This design was run with a modified .lib file in place of the original IHP SG13G2 PDK's. Gate delays, capacitances and power were changed (see the excerpt below), so these are not the results of the original IHP SG13G2. The PDK's .lef, .gds and wire RC files are unchanged.

File: src/rtl/gci_std_display_vram_write_buffer_if.sv
// Bus bundle for the VRAM write buffer.
// It groups the command-side write port and the arbiter port IF1.
// The master view belongs to the buffer itself. The slave view is the
// mirror image, used by whatever drives the command side and models
// the arbiter.
interface gci_std_display_vram_write_buffer_if #(
  parameter int P_MEM_ADDR_N = 23
);

  // Command stage -> buffer
  logic                    iWR_REQ;
  logic                    oWR_BUSY;
  logic [P_MEM_ADDR_N-1:0] iWR_ADDR;
  logic [31:0]             iWR_DATA;

  // Arbitration handshake
  logic                    oVRAM_ARBIT_REQ;
  logic                    iVRAM_ARBIT_ACK;
  logic                    oVRAM_ARBIT_FINISH;
  logic                    iVRAM_ARBIT_BREAK;

  // Transfer channel
  logic                    oVRAM_ENA;
  logic                    iVRAM_BUSY;
  logic                    oVRAM_RW;
  logic [P_MEM_ADDR_N-1:0] oVRAM_ADDR;
  logic [31:0]             oVRAM_DATA;

  // Status
  logic                    oIDLE;

  modport master (
    input  iWR_REQ,
    input  iWR_ADDR,
    input  iWR_DATA,
    input  iVRAM_ARBIT_ACK,
    input  iVRAM_ARBIT_BREAK,
    input  iVRAM_BUSY,
    output oWR_BUSY,
    output oVRAM_ARBIT_REQ,
    output oVRAM_ARBIT_FINISH,
    output oVRAM_ENA,
    output oVRAM_RW,
    output oVRAM_ADDR,
    output oVRAM_DATA,
    output oIDLE
  );

  modport slave (
    output iWR_REQ,
    output iWR_ADDR,
    output iWR_DATA,
    output iVRAM_ARBIT_ACK,
    output iVRAM_ARBIT_BREAK,
    output iVRAM_BUSY,
    input  oWR_BUSY,
    input  oVRAM_ARBIT_REQ,
    input  oVRAM_ARBIT_FINISH,
    input  oVRAM_ENA,
    input  oVRAM_RW,
    input  oVRAM_ADDR,
    input  oVRAM_DATA,
    input  oIDLE
  );

endinterface

File: src/rtl/gci_std_display_vram_write_buffer.sv
// VRAM write buffer.
// It queues {address, data} writes coming from the display command stage.
// It wins the VRAM through the REQ/ACK/FINISH handshake, then drains the
// queue in bursts of at most P_BURST_MAX transfers per grant. It gives the
// bus back early when the arbiter raises BREAK.
module gci_std_display_vram_write_buffer #(
  parameter int P_MEM_ADDR_N   = 23,
  parameter int P_FIFO_DEPTH_N = 4,
  parameter int P_BURST_MAX    = 8
) (
  input  logic iCLOCK,
  input  logic iRESET_SYNC,
  gci_std_display_vram_write_buffer_if.master bus
);

  localparam int DEPTH   = 1 << P_FIFO_DEPTH_N;
  localparam int CNT_W   = P_FIFO_DEPTH_N + 1;
  localparam int BURST_W = $clog2(P_BURST_MAX) + 1;
  localparam int ENTRY_W = P_MEM_ADDR_N + 32;

  localparam logic [CNT_W-1:0]   FULL_COUNT = CNT_W'(DEPTH);
  localparam logic [BURST_W-1:0] BURST_LAST = BURST_W'(P_BURST_MAX - 1);

  localparam logic [1:0] L_IDLE   = 2'd0;
  localparam logic [1:0] L_REQ    = 2'd1;
  localparam logic [1:0] L_WRITE  = 2'd2;
  localparam logic [1:0] L_FINISH = 2'd3;

  // Queue storage (data only, never reset: the count decides what is valid)
  logic [ENTRY_W-1:0] mem_q [DEPTH];

  logic [P_FIFO_DEPTH_N-1:0] wr_ptr_q, wr_ptr_d;
  logic [P_FIFO_DEPTH_N-1:0] rd_ptr_q, rd_ptr_d;
  logic [CNT_W-1:0]          count_q, count_d;
  logic [1:0]                state_q, state_d;
  logic [BURST_W-1:0]        burst_q, burst_d;

  logic full;
  logic empty;
  logic push;
  logic pop;
  logic ena;

  // Full is decoded from the registered count only. A push that arrives
  // while full is dropped, even when a pop frees a slot in the same cycle.
  assign full  = (count_q == FULL_COUNT);
  assign empty = (count_q == '0);
  assign push  = bus.iWR_REQ && !full;

  // BREAK suppresses the transfer in the cycle it is seen. A stalled
  // (BUSY) beat keeps ENA and the head in place and pops nothing.
  assign ena = (state_q == L_WRITE) && !empty && !bus.iVRAM_ARBIT_BREAK;
  assign pop = ena && !bus.iVRAM_BUSY;

  // Queue pointer and occupancy update; pointers wrap at the depth
  always_comb begin
    wr_ptr_d = wr_ptr_q;
    rd_ptr_d = rd_ptr_q;
    count_d  = count_q;
    if (push) begin
      wr_ptr_d = wr_ptr_q + 1'b1;
    end
    if (pop) begin
      rd_ptr_d = rd_ptr_q + 1'b1;
    end
    case ({push, pop})
      2'b10:   count_d = count_q + 1'b1;
      2'b01:   count_d = count_q - 1'b1;
      default: count_d = count_q;
    endcase
  end

  // Arbitration and burst control
  always_comb begin
    state_d = state_q;
    burst_d = burst_q;
    case (state_q)
      L_IDLE: begin
        if (!empty) begin
          state_d = L_REQ;
        end
      end
      L_REQ: begin
        burst_d = '0;
        if (bus.iVRAM_ARBIT_ACK) begin
          state_d = L_WRITE;
        end
      end
      L_WRITE: begin
        if (pop) begin
          burst_d = burst_q + 1'b1;
        end
        // The count==0 exit looks only at the registered count. A write
        // pushed in the same cycle waits for the next grant.
        if (bus.iVRAM_ARBIT_BREAK || empty || (pop && (burst_q == BURST_LAST))) begin
          state_d = L_FINISH;
        end
      end
      L_FINISH: begin
        state_d = L_IDLE;
      end
      default: begin
        state_d = L_IDLE;
      end
    endcase
  end

  // Control registers; reset drops any queued writes and releases nothing
  always_ff @(posedge iCLOCK) begin
    if (iRESET_SYNC) begin
      state_q  <= L_IDLE;
      burst_q  <= '0;
      count_q  <= '0;
      wr_ptr_q <= '0;
      rd_ptr_q <= '0;
    end else begin
      state_q  <= state_d;
      burst_q  <= burst_d;
      count_q  <= count_d;
      wr_ptr_q <= wr_ptr_d;
      rd_ptr_q <= rd_ptr_d;
    end
  end

  // Queue write port
  always_ff @(posedge iCLOCK) begin
    if (push) begin
      mem_q[wr_ptr_q] <= {bus.iWR_ADDR, bus.iWR_DATA};
    end
  end

  assign bus.oWR_BUSY           = full;
  assign bus.oVRAM_ARBIT_REQ    = (state_q == L_REQ);
  assign bus.oVRAM_ARBIT_FINISH = (state_q == L_FINISH);
  assign bus.oVRAM_ENA          = ena;
  assign bus.oVRAM_RW           = 1'b1;
  assign {bus.oVRAM_ADDR, bus.oVRAM_DATA} = mem_q[rd_ptr_q];
  assign bus.oIDLE              = (state_q == L_IDLE) && empty;

endmodule
File: src/flat_wrapper.sv
// flat-port wrapper written by rule: the top's interface ports become plain ports
module gci_std_display_vram_write_buffer_flat 
#(
  parameter int P_MEM_ADDR_N   = 23,
  parameter int P_FIFO_DEPTH_N = 4,
  parameter int P_BURST_MAX    = 8
)
  (iCLOCK, iRESET_SYNC, bus_iWR_REQ, bus_iWR_ADDR, bus_iWR_DATA, bus_iVRAM_ARBIT_ACK, bus_iVRAM_ARBIT_BREAK, bus_iVRAM_BUSY, bus_oWR_BUSY, bus_oVRAM_ARBIT_REQ, bus_oVRAM_ARBIT_FINISH, bus_oVRAM_ENA, bus_oVRAM_RW, bus_oVRAM_ADDR, bus_oVRAM_DATA, bus_oIDLE);
  gci_std_display_vram_write_buffer_if #(.P_MEM_ADDR_N(P_MEM_ADDR_N)) bus_i ();
  input  logic iCLOCK;
  input  logic iRESET_SYNC;
  input wire logic [$bits(bus_i.iWR_REQ)-1:0] bus_iWR_REQ;
  input wire logic [$bits(bus_i.iWR_ADDR)-1:0] bus_iWR_ADDR;
  input wire logic [$bits(bus_i.iWR_DATA)-1:0] bus_iWR_DATA;
  input wire logic [$bits(bus_i.iVRAM_ARBIT_ACK)-1:0] bus_iVRAM_ARBIT_ACK;
  input wire logic [$bits(bus_i.iVRAM_ARBIT_BREAK)-1:0] bus_iVRAM_ARBIT_BREAK;
  input wire logic [$bits(bus_i.iVRAM_BUSY)-1:0] bus_iVRAM_BUSY;
  output wire logic [$bits(bus_i.oWR_BUSY)-1:0] bus_oWR_BUSY;
  output wire logic [$bits(bus_i.oVRAM_ARBIT_REQ)-1:0] bus_oVRAM_ARBIT_REQ;
  output wire logic [$bits(bus_i.oVRAM_ARBIT_FINISH)-1:0] bus_oVRAM_ARBIT_FINISH;
  output wire logic [$bits(bus_i.oVRAM_ENA)-1:0] bus_oVRAM_ENA;
  output wire logic [$bits(bus_i.oVRAM_RW)-1:0] bus_oVRAM_RW;
  output wire logic [$bits(bus_i.oVRAM_ADDR)-1:0] bus_oVRAM_ADDR;
  output wire logic [$bits(bus_i.oVRAM_DATA)-1:0] bus_oVRAM_DATA;
  output wire logic [$bits(bus_i.oIDLE)-1:0] bus_oIDLE;
  assign bus_i.iWR_REQ = bus_iWR_REQ;
  assign bus_i.iWR_ADDR = bus_iWR_ADDR;
  assign bus_i.iWR_DATA = bus_iWR_DATA;
  assign bus_i.iVRAM_ARBIT_ACK = bus_iVRAM_ARBIT_ACK;
  assign bus_i.iVRAM_ARBIT_BREAK = bus_iVRAM_ARBIT_BREAK;
  assign bus_i.iVRAM_BUSY = bus_iVRAM_BUSY;
  assign bus_oWR_BUSY = bus_i.oWR_BUSY;
  assign bus_oVRAM_ARBIT_REQ = bus_i.oVRAM_ARBIT_REQ;
  assign bus_oVRAM_ARBIT_FINISH = bus_i.oVRAM_ARBIT_FINISH;
  assign bus_oVRAM_ENA = bus_i.oVRAM_ENA;
  assign bus_oVRAM_RW = bus_i.oVRAM_RW;
  assign bus_oVRAM_ADDR = bus_i.oVRAM_ADDR;
  assign bus_oVRAM_DATA = bus_i.oVRAM_DATA;
  assign bus_oIDLE = bus_i.oIDLE;
  gci_std_display_vram_write_buffer #(.P_MEM_ADDR_N(P_MEM_ADDR_N), .P_FIFO_DEPTH_N(P_FIFO_DEPTH_N), .P_BURST_MAX(P_BURST_MAX)) u_core (.iCLOCK(iCLOCK), .iRESET_SYNC(iRESET_SYNC), .bus(bus_i));
endmodule
File: config.mk
export PLATFORM = ihp-sg13g2
export DESIGN_NAME = gci_std_display_vram_write_buffer_flat
export DESIGN_NICKNAME = d
export VERILOG_FILES = /design/src/rtl/gci_std_display_vram_write_buffer_if.sv /design/src/rtl/gci_std_display_vram_write_buffer.sv /design/src/flat_wrapper.sv
export SDC_FILE = /design/constraint.sdc
export NUM_CORES = 1
export LEC_CHECK = 0
export BUFFER_PORTS_ARGS = -buffer_cell sg13g2_buf_2
export CAP_MARGIN = 20
export CORE_ASPECT_RATIO = 1.5
export CORE_UTILIZATION = 45
export DETAILED_ROUTE_END_ITERATION = 8
export HOLD_SLACK_MARGIN = 0.02
export LIB_FILES = /design/modified/sg13g2_stdcell_typ_1p20V_25C.lib
export PLACE_DENSITY_LB_ADDON = 0.05
export SETUP_SLACK_MARGIN = 0.4
export SLEW_MARGIN = 40
export SYNTH_ARGS = -nofsm -noshare
export SYNTH_HDL_FRONTEND = slang
export SYNTH_SLANG_ARGS = --single-unit
File: constraint.sdc
create_clock -name iCLOCK -period 2 [get_ports iCLOCK]
set_input_delay 0.2 -clock iCLOCK [delete_from_list [all_inputs] [get_ports iCLOCK]]
set_output_delay 0.2 -clock iCLOCK [all_outputs]
set_load 0.02 [all_outputs]
File: ihp-sg13g2_excerpts/config.mk
# Some lines of ihp-sg13g2/config.mk
# A value set with ?= is a default, which the design's own settings replace.
export DONT_USE_CELLS += \
sg13g2_lgcp_1 \
sg13g2_sighold \
sg13g2_slgcp_1 \
sg13g2_dfrbp_2
export CORE_MARGIN ?= 17.5
export PLACE_DENSITY ?= 0.65
export MIN_ROUTING_LAYER    ?= Metal2
export MAX_ROUTING_LAYER    ?= Metal5
File: ihp-sg13g2_excerpts/tech.lef
# Some lines of ihp-sg13g2/lef/sg13g2_tech.lef
LAYER Metal1
  TYPE ROUTING ;
  DIRECTION HORIZONTAL ;
  PITCH 0.42 ;
  WIDTH 0.16 ;
END Metal1
LAYER Metal2
  TYPE ROUTING ;
  DIRECTION VERTICAL ;
  PITCH 0.48 ;
  WIDTH 0.20 ;
END Metal2
LAYER Metal3
  TYPE ROUTING ;
  DIRECTION HORIZONTAL ;
  PITCH 0.42 ;
  WIDTH 0.20 ;
END Metal3
LAYER Metal4
  TYPE ROUTING ;
  DIRECTION VERTICAL ;
  PITCH 0.48 ;
  WIDTH 0.20 ;
END Metal4
LAYER Metal5
  TYPE ROUTING ;
  DIRECTION HORIZONTAL ;
  PITCH 0.42 ;
  WIDTH 0.20 ;
END Metal5
# Some lines of ihp-sg13g2/lef/sg13g2_stdcell.lef
SITE CoreSite
  CLASS CORE ;
  SIZE 0.48 BY 3.78 ;
END CoreSite
File: ihp-sg13g2_excerpts/setRC.tcl
# Some lines of ihp-sg13g2/setRC.tcl
# Resistance in kohm and capacitance in pF, per um of wire. Final timing uses extracted values instead.
set_layer_rc -layer Metal2 -resistance 2.53519E-03 -capacitance 1.69121E-04
set_layer_rc -layer Metal3 -resistance 1.54329E-03 -capacitance 1.82832E-04
set_layer_rc -layer Metal4 -resistance 6.31424E-04 -capacitance 1.66454E-04
set_layer_rc -layer Metal5 -resistance 6.84051E-04 -capacitance 8.57431E-05
set_wire_rc -signal -resistance 2.07259E-03 -capacitance 1.73072E-04
set_wire_rc -clock -resistance 2.48603E-03 -capacitance 1.44812E-04
File: ihp-sg13g2_excerpts/modified/cells.lib
/* modified .lib (not the original values) */
/* An excerpt, not the whole library; the values are the modified ones that the flow read. Cells:
   for some kinds of gate, the type with the most total area after synthesis of the first run. It
   also covers part of the worst setup path after layout of the first run. Delay tables are given
   for some arcs of that path, cut to the rows and columns near its slews and loads. Of an arc's
   conditions, only those that set its delay on the path are kept. The other tables are samples, cut
   to their first index points. Other cells, attributes and tables are omitted. */
/* /design/modified/sg13g2_stdcell_typ_1p20V_25C.lib (modified) */
library (sg13g2_stdcell_typ_1p20V_25C) {
  delay_model : table_lookup;
  capacitive_load_unit (1,pf);
  leakage_power_unit : "1pW";
  time_unit : "1ns";
  voltage_unit : "1V";
  nom_voltage : 1.2;
  power_lut_template (POWER_7x7ds1) {
    variable_1 : input_transition_time;
    variable_2 : total_output_net_capacitance;
  }
  lu_table_template (TIMING_DELAY_7x7ds1) {
    variable_1 : input_net_transition;
    variable_2 : total_output_net_capacitance;
  }
  power_lut_template (passive_POWER_7x1ds1) {
    variable_1 : input_transition_time;
  }
  cell (sg13g2_a21oi_1) {
    area : 9.072;
    cell_leakage_power : 51.5147;
    pin (Y) {
      direction : "output";
      function : "!((A1*A2)+B1)";
      max_capacitance : 0.3;
      timing () {
        related_pin : "A1";
        timing_sense : negative_unate;
        timing_type : combinational;
        cell_rise (TIMING_DELAY_7x7ds1) {
          index_1 ("0.0186, 0.0966, 0.174");
          index_2 ("0.001, 0.0234");
          values ( \
            "0.055354, 0.21087", \
            "0.0857244, 0.249171", \
            "0.102349, 0.281373" \
          );
        }
      }
    }
    pin (A1) {
      direction : "input";
      capacitance : 0.00310434;
    }
    pin (A2) {
      direction : "input";
      capacitance : 0.00314097;
    }
    pin (B1) {
      direction : "input";
      capacitance : 0.00296464;
    }
  }
  cell (sg13g2_and4_1) {
    area : 14.5152;
    cell_leakage_power : 92.6645;
    pin (X) {
      direction : "output";
      function : "(A*B*C*D)";
      max_capacitance : 0.3;
      timing () {
        related_pin : "A";
        timing_sense : positive_unate;
        timing_type : combinational;
        cell_rise (TIMING_DELAY_7x7ds1) {
          index_1 ("0.0186, 0.0966");
          index_2 ("0.001, 0.0234");
          values ( \
            "0.0989912, 0.171086", \
            "0.125158, 0.197849" \
          );
        }
      }
    }
    pin (A) {
      direction : "input";
      capacitance : 0.00258305;
    }
    pin (B) {
      direction : "input";
      capacitance : 0.00272041;
    }
    pin (C) {
      direction : "input";
      capacitance : 0.0027154;
    }
    pin (D) {
      direction : "input";
      capacitance : 0.00272407;
    }
  }
  cell (sg13g2_buf_1) {
    area : 7.2576;
    cell_leakage_power : 59.5712;
    pin (X) {
      direction : "output";
      function : "A";
      max_capacitance : 0.3;
      internal_power () {
        related_pin : "A";
        rise_power (POWER_7x7ds1) {
          index_1 ("0.0186, 0.0966");
          index_2 ("0.001, 0.0234, 0.039");
          values ( \
            "0.00382866, 0.00410336, 0.00409631", \
            "0.00364684, 0.003872, 0.00392346" \
          );
        }
      }
    }
    pin (A) {
      direction : "input";
      capacitance : 0.00185598;
    }
  }
  cell (sg13g2_buf_16) {
    area : 45.36;
    pin (X) {
      direction : "output";
      function : "A";
      max_capacitance : 4.8;
      timing () {
        related_pin : "A";
        timing_sense : positive_unate;
        timing_type : combinational;
        cell_rise (TIMING_DELAY_7x7ds1) {
          index_1 ("0.0186, 0.0966, 0.174");
          index_2 ("0.001, 0.3744");
          values ( \
            "0.0559696, 0.129942", \
            "0.09361, 0.168776", \
            "0.118026, 0.195208" \
          );
        }
      }
    }
    pin (A) {
      direction : "input";
      capacitance : 0.0139809;
    }
  }
  cell (sg13g2_buf_8) {
    area : 23.5872;
    pin (X) {
      direction : "output";
      function : "A";
      max_capacitance : 2.4;
      timing () {
        related_pin : "A";
        timing_sense : positive_unate;
        timing_type : combinational;
        cell_rise (TIMING_DELAY_7x7ds1) {
          index_1 ("0.0186, 0.0966");
          index_2 ("0.001, 0.1872");
          values ( \
            "0.0558704, 0.128711", \
            "0.0936785, 0.167695" \
          );
        }
        cell_fall (TIMING_DELAY_7x7ds1) {
          index_1 ("0.0966, 0.174, 0.3294");
          index_2 ("0.001, 0.1872");
          values ( \
            "0.100198, 0.166951", \
            "0.124937, 0.193854", \
            "0.160674, 0.234479" \
          );
        }
      }
    }
    pin (A) {
      direction : "input";
      capacitance : 0.00702394;
    }
  }
  cell (sg13g2_dfrbpq_1) {
    area : 48.9888;
    cell_leakage_power : 301.204;
    pin (Q) {
      direction : "output";
      function : "IQ";
      max_capacitance : 0.3;
    }
    pin (CLK) {
      direction : "input";
      capacitance : 0.00235423;
      internal_power () {
        rise_power (passive_POWER_7x1ds1) {
          index_1 ("0.0186, 0.0966, 0.174");
          values ( \
            "0.00839557, 0.00810198, 0.00812204" \
          );
        }
      }
    }
    pin (D) {
      direction : "input";
      capacitance : 0.00120668;
    }
    pin (RESET_B) {
      direction : "input";
      capacitance : 0.00432366;
    }
    ff (IQ,IQN) {
      clear : "RESET_B'";
      clocked_on : "CLK";
      next_state : "D";
    }
  }
  cell (sg13g2_dfrbpq_2) {
    area : 50.8032;
    pin (Q) {
      direction : "output";
      function : "IQ";
      max_capacitance : 0.6;
      timing () {
        related_pin : "CLK";
        timing_sense : non_unate;
        timing_type : rising_edge;
        cell_rise (TIMING_DELAY_7x7ds1) {
          index_1 ("0.0186, 0.0966");
          index_2 ("0.001, 0.0468, 0.078");
          values ( \
            "0.194276, 0.277524, 0.328053", \
            "0.237832, 0.321071, 0.371561" \
          );
        }
      }
    }
    pin (CLK) {
      direction : "input";
      capacitance : 0.0023622;
    }
    pin (D) {
      direction : "input";
      capacitance : 0.00120979;
    }
    pin (RESET_B) {
      direction : "input";
      capacitance : 0.00436111;
    }
    ff (IQ,IQN) {
      clear : "RESET_B'";
      clocked_on : "CLK";
      next_state : "D";
    }
  }
  cell (sg13g2_inv_1) {
    area : 5.4432;
    cell_leakage_power : 40.322;
    pin (Y) {
      direction : "output";
      function : "!(A)";
      max_capacitance : 0.3;
      timing () {
        related_pin : "A";
        timing_sense : negative_unate;
        timing_type : combinational;
        cell_rise (TIMING_DELAY_7x7ds1) {
          index_1 ("0.0186, 0.0966");
          index_2 ("0.001, 0.0234");
          values ( \
            "0.0189195, 0.0781051", \
            "0.0366467, 0.117189" \
          );
        }
      }
    }
    pin (A) {
      direction : "input";
      capacitance : 0.0031542;
    }
  }
  cell (sg13g2_mux2_1) {
    area : 18.144;
    cell_leakage_power : 93.6088;
    pin (X) {
      direction : "output";
      function : "(!S*A0)+(S*A1)";
      max_capacitance : 0.3;
      internal_power () {
        related_pin : "S";
        rise_power (POWER_7x7ds1) {
          index_1 ("0.0186, 0.0966");
          index_2 ("0.001, 0.0234");
          values ( \
            "0.00671681, 0.00699845", \
            "0.00664922, 0.00691658" \
          );
        }
      }
    }
    pin (A0) {
      direction : "input";
      capacitance : 0.00258591;
    }
    pin (A1) {
      direction : "input";
      capacitance : 0.00268269;
    }
    pin (S) {
      direction : "input";
      capacitance : 0.00469679;
    }
  }
  cell (sg13g2_mux4_1) {
    area : 38.1024;
    pin (X) {
      direction : "output";
      function : "(A0*(!S0*!S1))+(A1*(S0*!S1))+(A2*(!S0*S1))+(A3*(S0*S1))";
      max_capacitance : 0.3;
      timing () {
        related_pin : "S0";
        timing_sense : negative_unate;
        timing_type : combinational;
        when : "(A2 * !A3 * S1)";
        cell_fall (TIMING_DELAY_7x7ds1) {
          index_1 ("0.0186, 0.0966");
          index_2 ("0.001, 0.0234");
          values ( \
            "0.274717, 0.388848", \
            "0.330543, 0.444476" \
          );
        }
      }
    }
    pin (A0) {
      direction : "input";
      capacitance : 0.00258763;
    }
    pin (A1) {
      direction : "input";
      capacitance : 0.00256656;
    }
    pin (A2) {
      direction : "input";
      capacitance : 0.00258638;
    }
    pin (A3) {
      direction : "input";
      capacitance : 0.00264381;
    }
    pin (S0) {
      direction : "input";
      capacitance : 0.00767137;
    }
    pin (S1) {
      direction : "input";
      capacitance : 0.00466679;
    }
  }
  cell (sg13g2_nand2_1) {
    area : 7.2576;
    cell_leakage_power : 36.5605;
    pin (Y) {
      direction : "output";
      function : "!(A*B)";
      max_capacitance : 0.3;
      timing () {
        related_pin : "A";
        timing_sense : negative_unate;
        timing_type : combinational;
        cell_rise (TIMING_DELAY_7x7ds1) {
          index_1 ("0.0186, 0.0966");
          index_2 ("0.001, 0.0234, 0.039");
          values ( \
            "0.0224908, 0.0859917, 0.128795", \
            "0.0432685, 0.128218, 0.172548" \
          );
        }
      }
    }
    pin (A) {
      direction : "input";
      capacitance : 0.00294365;
    }
    pin (B) {
      direction : "input";
      capacitance : 0.00303768;
    }
  }
  cell (sg13g2_nor2_1) {
    area : 7.2576;
    cell_leakage_power : 47.2664;
    pin (Y) {
      direction : "output";
      function : "!(A+B)";
      max_capacitance : 0.3;
      timing () {
        related_pin : "A";
        timing_sense : negative_unate;
        timing_type : combinational;
        cell_rise (TIMING_DELAY_7x7ds1) {
          index_1 ("0.0186, 0.0966, 0.174");
          index_2 ("0.001, 0.0234");
          values ( \
            "0.0327194, 0.134875", \
            "0.0511763, 0.159151", \
            "0.061205, 0.180333" \
          );
        }
      }
    }
    pin (A) {
      direction : "input";
      capacitance : 0.00246295;
    }
    pin (B) {
      direction : "input";
      capacitance : 0.00236444;
    }
  }
  cell (sg13g2_o21ai_1) {
    area : 9.072;
    cell_leakage_power : 92.4472;
    pin (Y) {
      direction : "output";
      function : "!((A1+A2)*B1)";
      max_capacitance : 0.3;
      timing () {
        related_pin : "A1";
        timing_sense : negative_unate;
        timing_type : combinational;
        cell_rise (TIMING_DELAY_7x7ds1) {
          index_1 ("0.0186, 0.0966");
          index_2 ("0.001, 0.0234");
          values ( \
            "0.05481, 0.183374", \
            "0.0781856, 0.209946" \
          );
        }
      }
    }
    pin (A1) {
      direction : "input";
      capacitance : 0.00380985;
    }
    pin (A2) {
      direction : "input";
      capacitance : 0.00377488;
    }
    pin (B1) {
      direction : "input";
      capacitance : 0.00362688;
    }
  }
  cell (sg13g2_or2_1) {
    area : 9.072;
    cell_leakage_power : 57.4475;
    pin (X) {
      direction : "output";
      function : "(A+B)";
      max_capacitance : 0.3;
      timing () {
        related_pin : "A";
        timing_sense : positive_unate;
        timing_type : combinational;
        cell_rise (TIMING_DELAY_7x7ds1) {
          index_1 ("0.0186, 0.0966");
          index_2 ("0.001, 0.0234, 0.039");
          values ( \
            "0.060876, 0.132128, 0.179036", \
            "0.101013, 0.17283, 0.219795" \
          );
        }
      }
    }
    pin (A) {
      direction : "input";
      capacitance : 0.00214781;
    }
    pin (B) {
      direction : "input";
      capacitance : 0.00199849;
    }
  }
  cell (sg13g2_tiehi) {
    area : 7.2576;
    cell_leakage_power : 24.9684;
    pin (L_HI) {
      direction : "output";
      function : "1";
    }
  }
  cell (sg13g2_xnor2_1) {
    area : 14.5152;
    cell_leakage_power : 136.337;
    pin (Y) {
      direction : "output";
      function : "!(A^B)";
      max_capacitance : 0.3;
      timing () {
        related_pin : "A";
        timing_sense : non_unate;
        timing_type : combinational;
        cell_rise (TIMING_DELAY_7x7ds1) {
          index_1 ("0.0186, 0.0966, 0.174");
          index_2 ("0.001, 0.0234");
          values ( \
            "0.0571159, 0.195736", \
            "0.0860347, 0.229512", \
            "0.104, 0.258685" \
          );
        }
      }
    }
    pin (A) {
      direction : "input";
      capacitance : 0.00455365;
    }
    pin (B) {
      direction : "input";
      capacitance : 0.00412153;
    }
  }
}
(results with the modified .lib)
Use of the excerpt's cells after synthesis of the first run
Instances and area
  dfrbpq_1: number 903, area 44236.9 um^2
  mux2_1: number 885, area 16057.4 um^2
  mux4_1: number 275, area 10478.2 um^2
  buf_1: number 161, area 1168.5 um^2
  buf_8: number 27, area 636.9 um^2
  nor2_1: number 28, area 203.2 um^2
  nand2_1: number 15, area 108.9 um^2
  o21ai_1: number 12, area 108.9 um^2
  xnor2_1: number 5, area 72.6 um^2
  a21oi_1: number 6, area 54.4 um^2
  buf_16: number 1, area 45.4 um^2
  and4_1: number 3, area 43.5 um^2
  inv_1: number 8, area 43.5 um^2
  or2_1: number 2, area 18.1 um^2
  tiehi: number 1, area 7.3 um^2
  other types (19): number 161, area 1859.7 um^2
  all cells: number 2493, area 75143.3 um^2

Slew, load and delay along the final worst setup path of the first run
Loads are pin plus wire capacitance. Wire resistance can move a delay away from a plain table lookup.
Launch
  path kind: reg-to-output
  launch clock arrival: 0.3811 ns
Arc by arc
  dfrbpq_2: pins CLK to Q, edge in and out rise to rise, wire delay to the input 0.0000 ns, input slew 0.0240 ns, load capacitance 0.0350 pF, cell delay 0.2588 ns, output arrival 0.6399 ns
  buf_8: pins A to X, edge in and out rise to rise, wire delay to the input 0.0003 ns, input slew 0.0944 ns, load capacitance 0.0476 pF, cell delay 0.1105 ns, output arrival 0.7507 ns
  buf_16: pins A to X, edge in and out rise to rise, wire delay to the input 0.0016 ns, input slew 0.0386 ns, load capacitance 0.1072 pF, cell delay 0.0854 ns, output arrival 0.8377 ns
  buf_16: pins A to X, edge in and out rise to rise, wire delay to the input 0.0035 ns, input slew 0.0402 ns, load capacitance 0.0744 pF, cell delay 0.0807 ns, output arrival 0.9220 ns
  mux4_1: pins S0 to X, edge in and out rise to fall, wire delay to the input 0.0007 ns, input slew 0.0321 ns, load capacitance 0.0124 pF, cell delay 0.3421 ns, output arrival 1.2648 ns
  mux4_1: pins A0 to X, edge in and out fall to fall, wire delay to the input 0.0002 ns, input slew 0.0934 ns, load capacitance 0.0252 pF, cell delay 0.3870 ns, output arrival 1.6520 ns
  buf_8: pins A to X, edge in and out fall to fall, wire delay to the input 0.0008 ns, input slew 0.1466 ns, load capacitance 0.0240 pF, cell delay 0.1245 ns, output arrival 1.7773 ns
At the end point
  arrival time: 1.7778 ns
  required time: 1.8000 ns
  setup slack: 0.0222 ns

(results with the modified .lib)
==> qor.yml, run 1 <==
status: "complete, but fails checks"
violations: "fanout limit"
grt_pass1_wl_um: 216000
final_cell_mix: "tiehi (904), dfrbpq_1 (895), mux2_1 (885)"
gp_congestion: 0.475
cp.arrival_ns: 1.78
required_ns: 1.80
cp.depth: 6
grt_max_degree: 17
grtUsageTotal_pct: 9.61
rows: 132
yosys_warnings: 1
core_area_um2: 166000
ys_seq_area_share_pct: 58.9
slowest_stage: "mux4_1"
skew_ns: 0.0208
syn_area_per_cell_um2: 30.1
wire_per_inst_um: 36.8
die_h_um: 535
rsz0062_at_grt: "yes"
power_leakage_uw: 2.30
crit_family: "multiplexers"
ir_drop_mv: 10.2
cts_buffers: 162
max_freq_ghz: 0.506
initial_core_util_pct: 45.2
first_iter_violations: 881
critical_path_class: "reg2out"
wl_metal3_um: 60600
clock_power_share_pct: 36.2
syn_inst: 2493
intPower_uw: 31000
fillers: 7578
hp-class: "in2reg"
r2r_cells: 12
syn_area_um2: 75100
grt_pass1_vias: 25900
path_cells: "buf_8, buf_16, buf_16, mux4_1, mux4_1, buf_8"
combinationalPowerShare_pct: 8.3
clk_latency_ns: 0.40
final_cells: 4026
worstPathMaxFanout: 7
cap_violations: 0
post-place-ws_ns: -0.187
tap_cells: 0
final_common_cell: "tiehi"
cp-end-kind: "output port"
cts_sinks: 903
timing.rr.end: "u_core.mem_q[0][46]$_DFFE_PP_"
cp_slowest_stage_delay_ns: 0.39
fin_ws_ns: 0.0222
power_switching_share_pct: 19.0
path_buf_inv: 4
rrSetupSlack_ns: 0.35
seqCellArea_um2: 44300
dp.cells: 3666
final_nets: 4073
fp.dieW_um: 369
tightest_slew_ns: 0.357
cts_tree: "built"
clk_path_buf_depth: 4
antenna_found_initial: 0
wl_metal2_um: 86000
ys_types: 34
finalHoldWorstSlack_ns: 0.0909
numPortBuffers: 120
die_area_um2: 197000
ys_seq_elements: 903
drive_gt1_share_pct: 17.1
slew_violations: 0
final_hold_viol_count: 0
htree_levels: 5
start_kind: "flop"
switching_power_uw: 7270
power.density_nw_per_um2: 382
r2r-start: "u_core.count_q[1]$_SDFFE_PP0P_"
clk_pin_slew_worst_paths_ns: 0.02
area_delta_synth_final_pct: 33.5
route.metal4.wl_um: 1510
max_slew_margin_pct: 85.8
setup_viol: 0
antenna_cells: 0
clockRootBuffer: "buf_16"
drv_fanout: 1
drcViolationCount: 0
wirelength_um: 148000
dpl.hpwl_um: 108000
min_period_ns: 1.98
ios: 122
cp-endpoint: "bus_oVRAM_DATA[8]"
via_per_inst: 5.90
overflow: 0
vias: 23700
dr.pass1.iters: 5
synth_flop_cell: "dfrbpq_1"
power_uw: 38300
post-route-period-util_pct: 98.9
multi_input_comb_area_um2: 27800
seq_power_share_pct: 55.5
antenna_left: 0
[metrics by stage]
step	instance area, µm²	utilization, %	setup TNS, ns
global placement	83200	50.0	-4.19
detailed placement	83200	50.0	-7.19
finish	100000	60.4	0
CTS	95400	57.4	-1.86
global route	100000	60.4	-3.95
floorplan	81700	-	0
[synth_stat cells, types with 6 or more instances]
| library cell | n | area [µm²] |
|---|---|---|
| buf_1 | 161 | 1170 |
| dfrbpq_1 | 903 | 44200 |
| buf_2 | 53 | 481 |
| mux4_1 | 275 | 10500 |
| nand4_1 | 7 | 76.2 |
| buf_4 | 57 | 827 |
| nand2_1 | 15 | 109 |
| o21ai_1 | 12 | 109 |
| nand3_1 | 10 | 90.7 |
| nor2b_1 | 6 | 54.4 |
| nor3_1 | 6 | 54.4 |
| mux2_1 | 885 | 16100 |
| buf_8 | 27 | 637 |
| nor2_1 | 28 | 203 |
| inv_1 | 8 | 43.5 |
| a21oi_1 | 6 | 54.4 |
[power by group through the flow]
stage	sequential (µW)	clock [µW]	combinational (µW)
2_1_floorplan	21100	0	2090
3_5_place_dp	21400	0	2770
5_1_grt	21400	14700	3520
6_report	21300	13900	3190
4_1_cts	21300	14000	3010
3_3_place_gp	21400	0	2730
[metal layers]
layer / global-route usage, % / vias up / share of wire [%]
Metal1: - / 12500 / -
Metal2: 24.8 / 11100 / 58
Metal4: 0.0638 / 0 / 1.0
Metal5: 0 / - / 0
Metal3: 14.5 / 215 / 41
[kinds of logic after synthesis]
group / after synthesis / share of synthesized area, %
mux: 1160 / 35.3
flops: 903 / 58.9
buf+inv: 308 / 4.27
simple gates: 90 / 1.07
compound gates: 22 / 0.287
xor+xnor: 9 / 0.174
other cells: 1 / 0.00966
[flip-flops by register name (all words and copies together), names as in the netlist, named ones only]
signal and count:
u_core.mem_q 880, u_core.wr_ptr_q 4, u_core.burst_q 4, u_core.state_q 2
u_core.count_q 5, u_core.rd_ptr_q 4
[how the worst min path moves through the flow]
stage	slack, ns	startpoint	end	cells past startpoint
after floorplan	0.31	u_core.rd_ptr_q[3]$_SDFFE_PP0P_	flop	2
after global placement	0.33	u_core.rd_ptr_q[3]$_SDFFE_PP0P_	u_core.rd_ptr_q[3]$_SDFFE_PP0P_	2
after detailed placement	0.33	u_core.rd_ptr_q[3]$_SDFFE_PP0P_	u_core.rd_ptr_q[3]$_SDFFE_PP0P_	2
after CTS	0.02	bus_iWR_DATA[10]	u_core.mem_q[3][10]$_DFFE_PP_	2
after global routing	0.03	bus_iWR_DATA[24]	u_core.mem_q[3][24]$_DFFE_PP_	2
final	0.09	bus_iWR_ADDR[14]	u_core.mem_q[15][46]$_DFFE_PP_	2
[repair_timing]
| item | 4_1_cts | 5_1_grt |
|---|---|---|
| hold endpoints to repair | 56 | 36 |
| setup buffers | 28 | 106 |
| gates cloned | 0 | 0 |
| endpoints found under the setup margin | 889 | 772 |
| pin swaps | 4 | 7 |
| resized for setup | 477 | 385 |
| hold buffers | 35 | 13 |
[cell type report]
type | instances | share of cell area, %
Inverter | 9 | 0.0506
Timing Repair Buffer | 751 | 13.6
Sequential cell | 903 | 44.1
Clock buffer | 178 | 8.01
Tie cell | 904 | 6.54
Multi-Input combinational cell | 1281 | 27.7
No activity file was read; power rests on OpenSTA's default activity.
==> run 2: changes to the inputs <==
--- a/config.mk
+++ b/config.mk
@@ -8,12 +8,14 @@
 export BUFFER_PORTS_ARGS = -buffer_cell sg13g2_buf_2
 export CAP_MARGIN = 20
 export CORE_ASPECT_RATIO = 1.5
-export CORE_UTILIZATION = 45
+export CORE_MARGIN = 18
+export CORE_UTILIZATION = 61
 export DETAILED_ROUTE_END_ITERATION = 8
 export HOLD_SLACK_MARGIN = 0.02
 export LIB_FILES = /design/modified/sg13g2_stdcell_typ_1p20V_25C.lib
 export PLACE_DENSITY_LB_ADDON = 0.05
 export SETUP_SLACK_MARGIN = 0.4
+export SKIP_CTS_REPAIR_TIMING = 1
 export SLEW_MARGIN = 40
 export SYNTH_ARGS = -nofsm -noshare
 export SYNTH_HDL_FRONTEND = slang
(results with the modified .lib)
==> qor.yml, run 2 (synthesis gave the netlist of run 1 again) <==
grt_use_metal3_pct: 17.5
clockRootBuffer: "buf_16"
vias: 24100
setup_viol: 0
wirelength_um: 142000
die_h_um: 466
finalHoldWorstSlack_ns: 0.0796
cp.arrival_ns: 1.76
largest_reg_flops: 880
cts_sinks: 903
power_switching_share_pct: 18.8
initial_core_util_pct: 61.5
dpl.hpwl_um: 103000
area_delta_synth_final_pct: 27.4
worstPathMaxFanout: 8
via_per_inst: 6.17
switching_power_uw: 7160
grt.busiest_layer: "Metal2"
dr.pass1.iters: 5
clock_power_share_pct: 36.0
largest_register: "u_core.mem_q"
grt_pass1_vias: 25900
clk_pin_slew_worst_paths_ns: 0.02
clk_path_buf_depth: 4
tightest_slew_ns: 0.372
grt_util_metal4_pct: 0.112
grtUsagemetal2_pct: 31.6
first_iter_violations: 1081
final_nets: 3958
violations: "fanout limit"
cp-end-kind: "output port"
grt_max_degree: 17
wire_per_inst_um: 36.3
antenna_left: 0
intPower_uw: 30900
tns_ns: 0
grtUsageTotal_pct: 12.0
drive_gt1_share_pct: 14.9
ios: 122
tap_cells: 0
rows: 113
reg.largest.list: "u_core.mem_q x880, u_core.count_q x5"
post-route-period-util_pct: 97.9
max_freq_ghz: 0.511
htree_levels: 5
final_hold_viol_count: 0
required_ns: 1.80
core_area_um2: 122000
power_leakage_uw: 1.20
power.density_nw_per_um2: 398
numPortBuffers: 120
combinationalPowerShare_pct: 8.1
final_common_cell: "tiehi"
cts_tree: "built"
clk_latency_ns: 0.37
skew_ns: 0.00725
drv_fanout: 1
overflow: 0
final_cell_mix: "tiehi (904), dfrbpq_1 (896), mux2_1 (885)"
hp-class: "in2reg"
max_slew_margin_pct: 85.2
ir_drop_mv: 9.00
slew_violations: 0
cap_violations: 0
min_period_ns: 1.96
critical_path_class: "reg2out"
die_area_um2: 150000
status: "complete, but fails checks"
cts_buffers: 162
drcViolationCount: 0
antenna_cells: 0
start_kind: "flop"
rsz0062_at_grt: "yes"
seq_power_share_pct: 55.9
fp.dieW_um: 323
gp_congestion: 0.474
antenna_found_initial: 0
grt_pass1_wl_um: 208000
run 2: changes by cell type in the layout (fill, tap and decap cells not counted), moves of 9 or more:
cell           before  now
buf_1             220  252
buf_2             152  180
buf_8             171  108
buf_4              46   37
buf_16            292  231
dlygate4sd3_1      48    6
run 2: power groups by stage:
stage	clock network (µW)	registers, µW	logic [µW]
after floorplan	0	21100	2090
after global placement	0	21300	2670
after detailed placement	0	21400	2740
after CTS	13800	21300	2780
after global routing	14400	21400	3350
final	13700	21300	3070
run 2: worst max-delay path: stages, from the launching register on:
cell      delay, ns
dfrbpq_2       0.26
buf_16         0.11
buf_16         0.08
buf_2          0.08
mux4_1         0.31
mux4_1         0.40
buf_8          0.13
run 2: path summary, 6_finish.rpt:
check | startpoint | to | slack [ns] | cells after the start
hold / removal | bus_iWR_ADDR[11] | u_core.mem_q[15][43]$_DFFE_PP_ | 0.08 | 2
hold reg to reg | u_core.rd_ptr_q[3]$_SDFFE_PP0P_ | flop | 0.34 | 2
setup reg to reg | u_core.count_q[0]$_SDFFE_PP0P_ | u_core.mem_q[2][10]$_DFFE_PP_ | 0.22 | 9
setup / recovery | flop | bus_oVRAM_DATA[22] | 0.04 | 6
run 2: cell type report:
| cell class | instances | area [µm²] |
|---|---|---|
| sequential | 903 | 44200 |
| multi-input combinational | 1281 | 27700 |
| fill | 4035 | 26500 |
| timing repair buffer | 636 | 9080 |
| clock buffer | 178 | 8040 |
| tie | 904 | 6560 |
| inverter | 9 | 50.8 |
run 2: layer usage:
layer | routed length, µm | share of wire (%) | up-vias
Metal5 | 39 | 0.027 | -
Metal4 | 2780 | 2.0 | 9
Metal3 | 56400 | 40 | 359
Metal2 | 83000 | 58 | 11500
Metal1 | - | - | 12200
run 2: through the flow:
stage,total power (µW),cells,utilization (%),instance area (µm²),setup slack (ns)
2_1_floorplan,23200,3396,-,81700,0.440
3_3_place_gp,24000,3648,67.9,83000,0.0380
3_5_place_dp,24100,3648,67.9,83000,-0.0422
4_1_cts,37800,3826,74.5,91100,-0.393
5_1_grt,39200,3911,78.3,95700,-0.105
6_report,38100,3911,78.3,95700,0.0427
==> run 3: changes to the inputs <==
--- a/config.mk
+++ b/config.mk
@@ -13,7 +13,7 @@
 export DETAILED_ROUTE_END_ITERATION = 8
 export HOLD_SLACK_MARGIN = 0.02
 export LIB_FILES = /design/modified/sg13g2_stdcell_typ_1p20V_25C.lib
-export PLACE_DENSITY_LB_ADDON = 0.05
+export PLACE_DENSITY = 0.92
 export SETUP_SLACK_MARGIN = 0.4
 export SKIP_CTS_REPAIR_TIMING = 1
 export SLEW_MARGIN = 40
(results with the modified .lib)
==> qor.yml, run 3 (synthesis gave the netlist of run 1 again) <==
status: "complete, but fails checks"
violations: "fanout limit, setup timing"
cts_sinks: 903
hp-class: "in2reg"
antenna_left: 0
core_area_um2: 122000
power.density_nw_per_um2: 408
placed_area_um2: 83000
rsz0062_at_grt: "yes"
intPower_uw: 30900
gp_congestion: 0.480
cp-end-kind: "output port"
max_slew_margin_pct: 85.0
antenna_found_initial: 0
ios: 122
via_per_inst: 7.39
grtUsageTotal_pct: 13.5
antenna_cells: 0
wire_per_inst_um: 49.1
clk_path_buf_depth: 4
final_cell_mix: "tiehi (904), dfrbpq_1 (897), mux2_1 (885)"
htree_levels: 5
final_area_um2: 96100
largest_register: "u_core.mem_q"
clk_latency_ns: 0.38
power_leakage_uw: 1.26
post-place-ws_ns: -0.0434
cts_buffers: 162
final_common_cell: "tiehi"
final_nets: 3958
skew_ns: 0.0123
tightest_slew_ns: 0.376
die_area_um2: 150000
final_hold_viol_count: 0
seq_power_share_pct: 54.9
path_buf_inv: 3
tap_cells: 0
tns_ns: -1.41
power_switching_share_pct: 21.3
fin_ws_ns: -0.112
cts_tree: "built"
slew_violations: 0
worstPathMaxFanout: 7
required_ns: 1.80
switching_power_uw: 8350
dp.cells: 3646
vias: 28900
drv_fanout: 1
rows: 113
critical_path_class: "reg2out"
path_cells: "buf_8, buf_16, mux4_1, mux4_1, buf_8"
cap_violations: 0
grt_pass1_vias: 26800
combinationalPowerShare_pct: 8.6
drcViolationCount: 0
clk_pin_slew_worst_paths_ns: 0.03
die_h_um: 466
post-route-period-util_pct: 106
first_iter_violations: 2940
max_freq_ghz: 0.473
crit_family: "multiplexers"
slowest_stage: "mux4_1"
clockRootBuffer: "buf_16"
reg.largest.list: "u_core.mem_q x880, u_core.count_q x5"
grt_max_degree: 17
setup_viol: 35
clock_power_share_pct: 36.5
grt_pass1_wl_um: 230000
fp.dieW_um: 323
cp.arrival_ns: 1.91
drive_gt1_share_pct: 15.9
dr.pass1.iters: 5
min_period_ns: 2.11
ir_drop_mv: 8.85
cp_slowest_stage_delay_ns: 0.46
start_kind: "flop"
area_delta_synth_final_pct: 27.9
dpl.hpwl_um: 98600
largest_reg_flops: 880
wirelength_um: 192000
initial_core_util_pct: 61.5
numPortBuffers: 120
overflow: 0
final_cells: 3911
## run 3: cell count changes in the layout (fill, tap and decap cells not counted), moves of 2 or more
cell / previous run / this run
buf_16: 231 / 233
nor2_1: 24 / 26
buf_4: 37 / 58
buf_1: 252 / 210
nor2_2: 4 / 2
buf_8: 108 / 116
buf_2: 180 / 191
## run 3: layout make-up
class | instances | area, µm²
clock buffer | 178 | 8040
fill | 3351 | 26100
inverter | 9 | 50.8
multi-input combinational | 1281 | 27700
sequential | 903 | 44200
tie | 904 | 6560
timing repair buffer | 636 | 9460
## run 3: through the flow
stage | utilization, % | hold slack (ns) | total power [µW]
floorplan | - | 0.312 | 23200
global placement | 67.9 | 0.326 | 24000
detailed placement | 67.9 | 0.342 | 24100
CTS | 74.5 | -0.0815 | 38100
global route | 78.6 | 0.00943 | 40000
finish | 78.6 | 0.0925 | 39200
## run 3: path summary, 6_finish.rpt
path	end	startpoint	cells after the start	slack (ns)
hold / removal	u_core.mem_q[7][23]$_DFFE_PP_	bus_iWR_DATA[23]	2	0.09
setup / recovery	bus_oVRAM_DATA[14]	flop	5	-0.11
hold reg to reg	flop	u_core.rd_ptr_q[3]$_SDFFE_PP0P_	2	0.35
setup reg to reg	u_core.mem_q[10][35]$_DFFE_PP_	u_core.count_q[0]$_SDFFE_PP0P_	8	0.20
## run 3: worst register-to-register path, delay by kind of cell (launching register included)
kind            cells  stage delay, ns
compound gates      1            0.17
buf+inv             4            0.72
simple gates        2            0.23
flops               1            0.22
mux                 1            0.30
## run 3: power groups by stage
stage                     sequential [µW]  combinational, µW  clock, µW
after CTS                           21400               2870      13900
after detailed placement            21400               2720          0
final                               21500               3380      14300
after global placement              21400               2640          0
after floorplan                     21100               2090          0
after global routing                21600               3590      14700
## run 3: layer usage
| layer | track usage [%] | wire [µm] |
|---|---|---|
| Metal2 | 36.6 | 105000 |
| Metal4 | 0.779 | 17600 |
| Metal3 | 18.3 | 69800 |
| Metal5 | 0 | 234 |
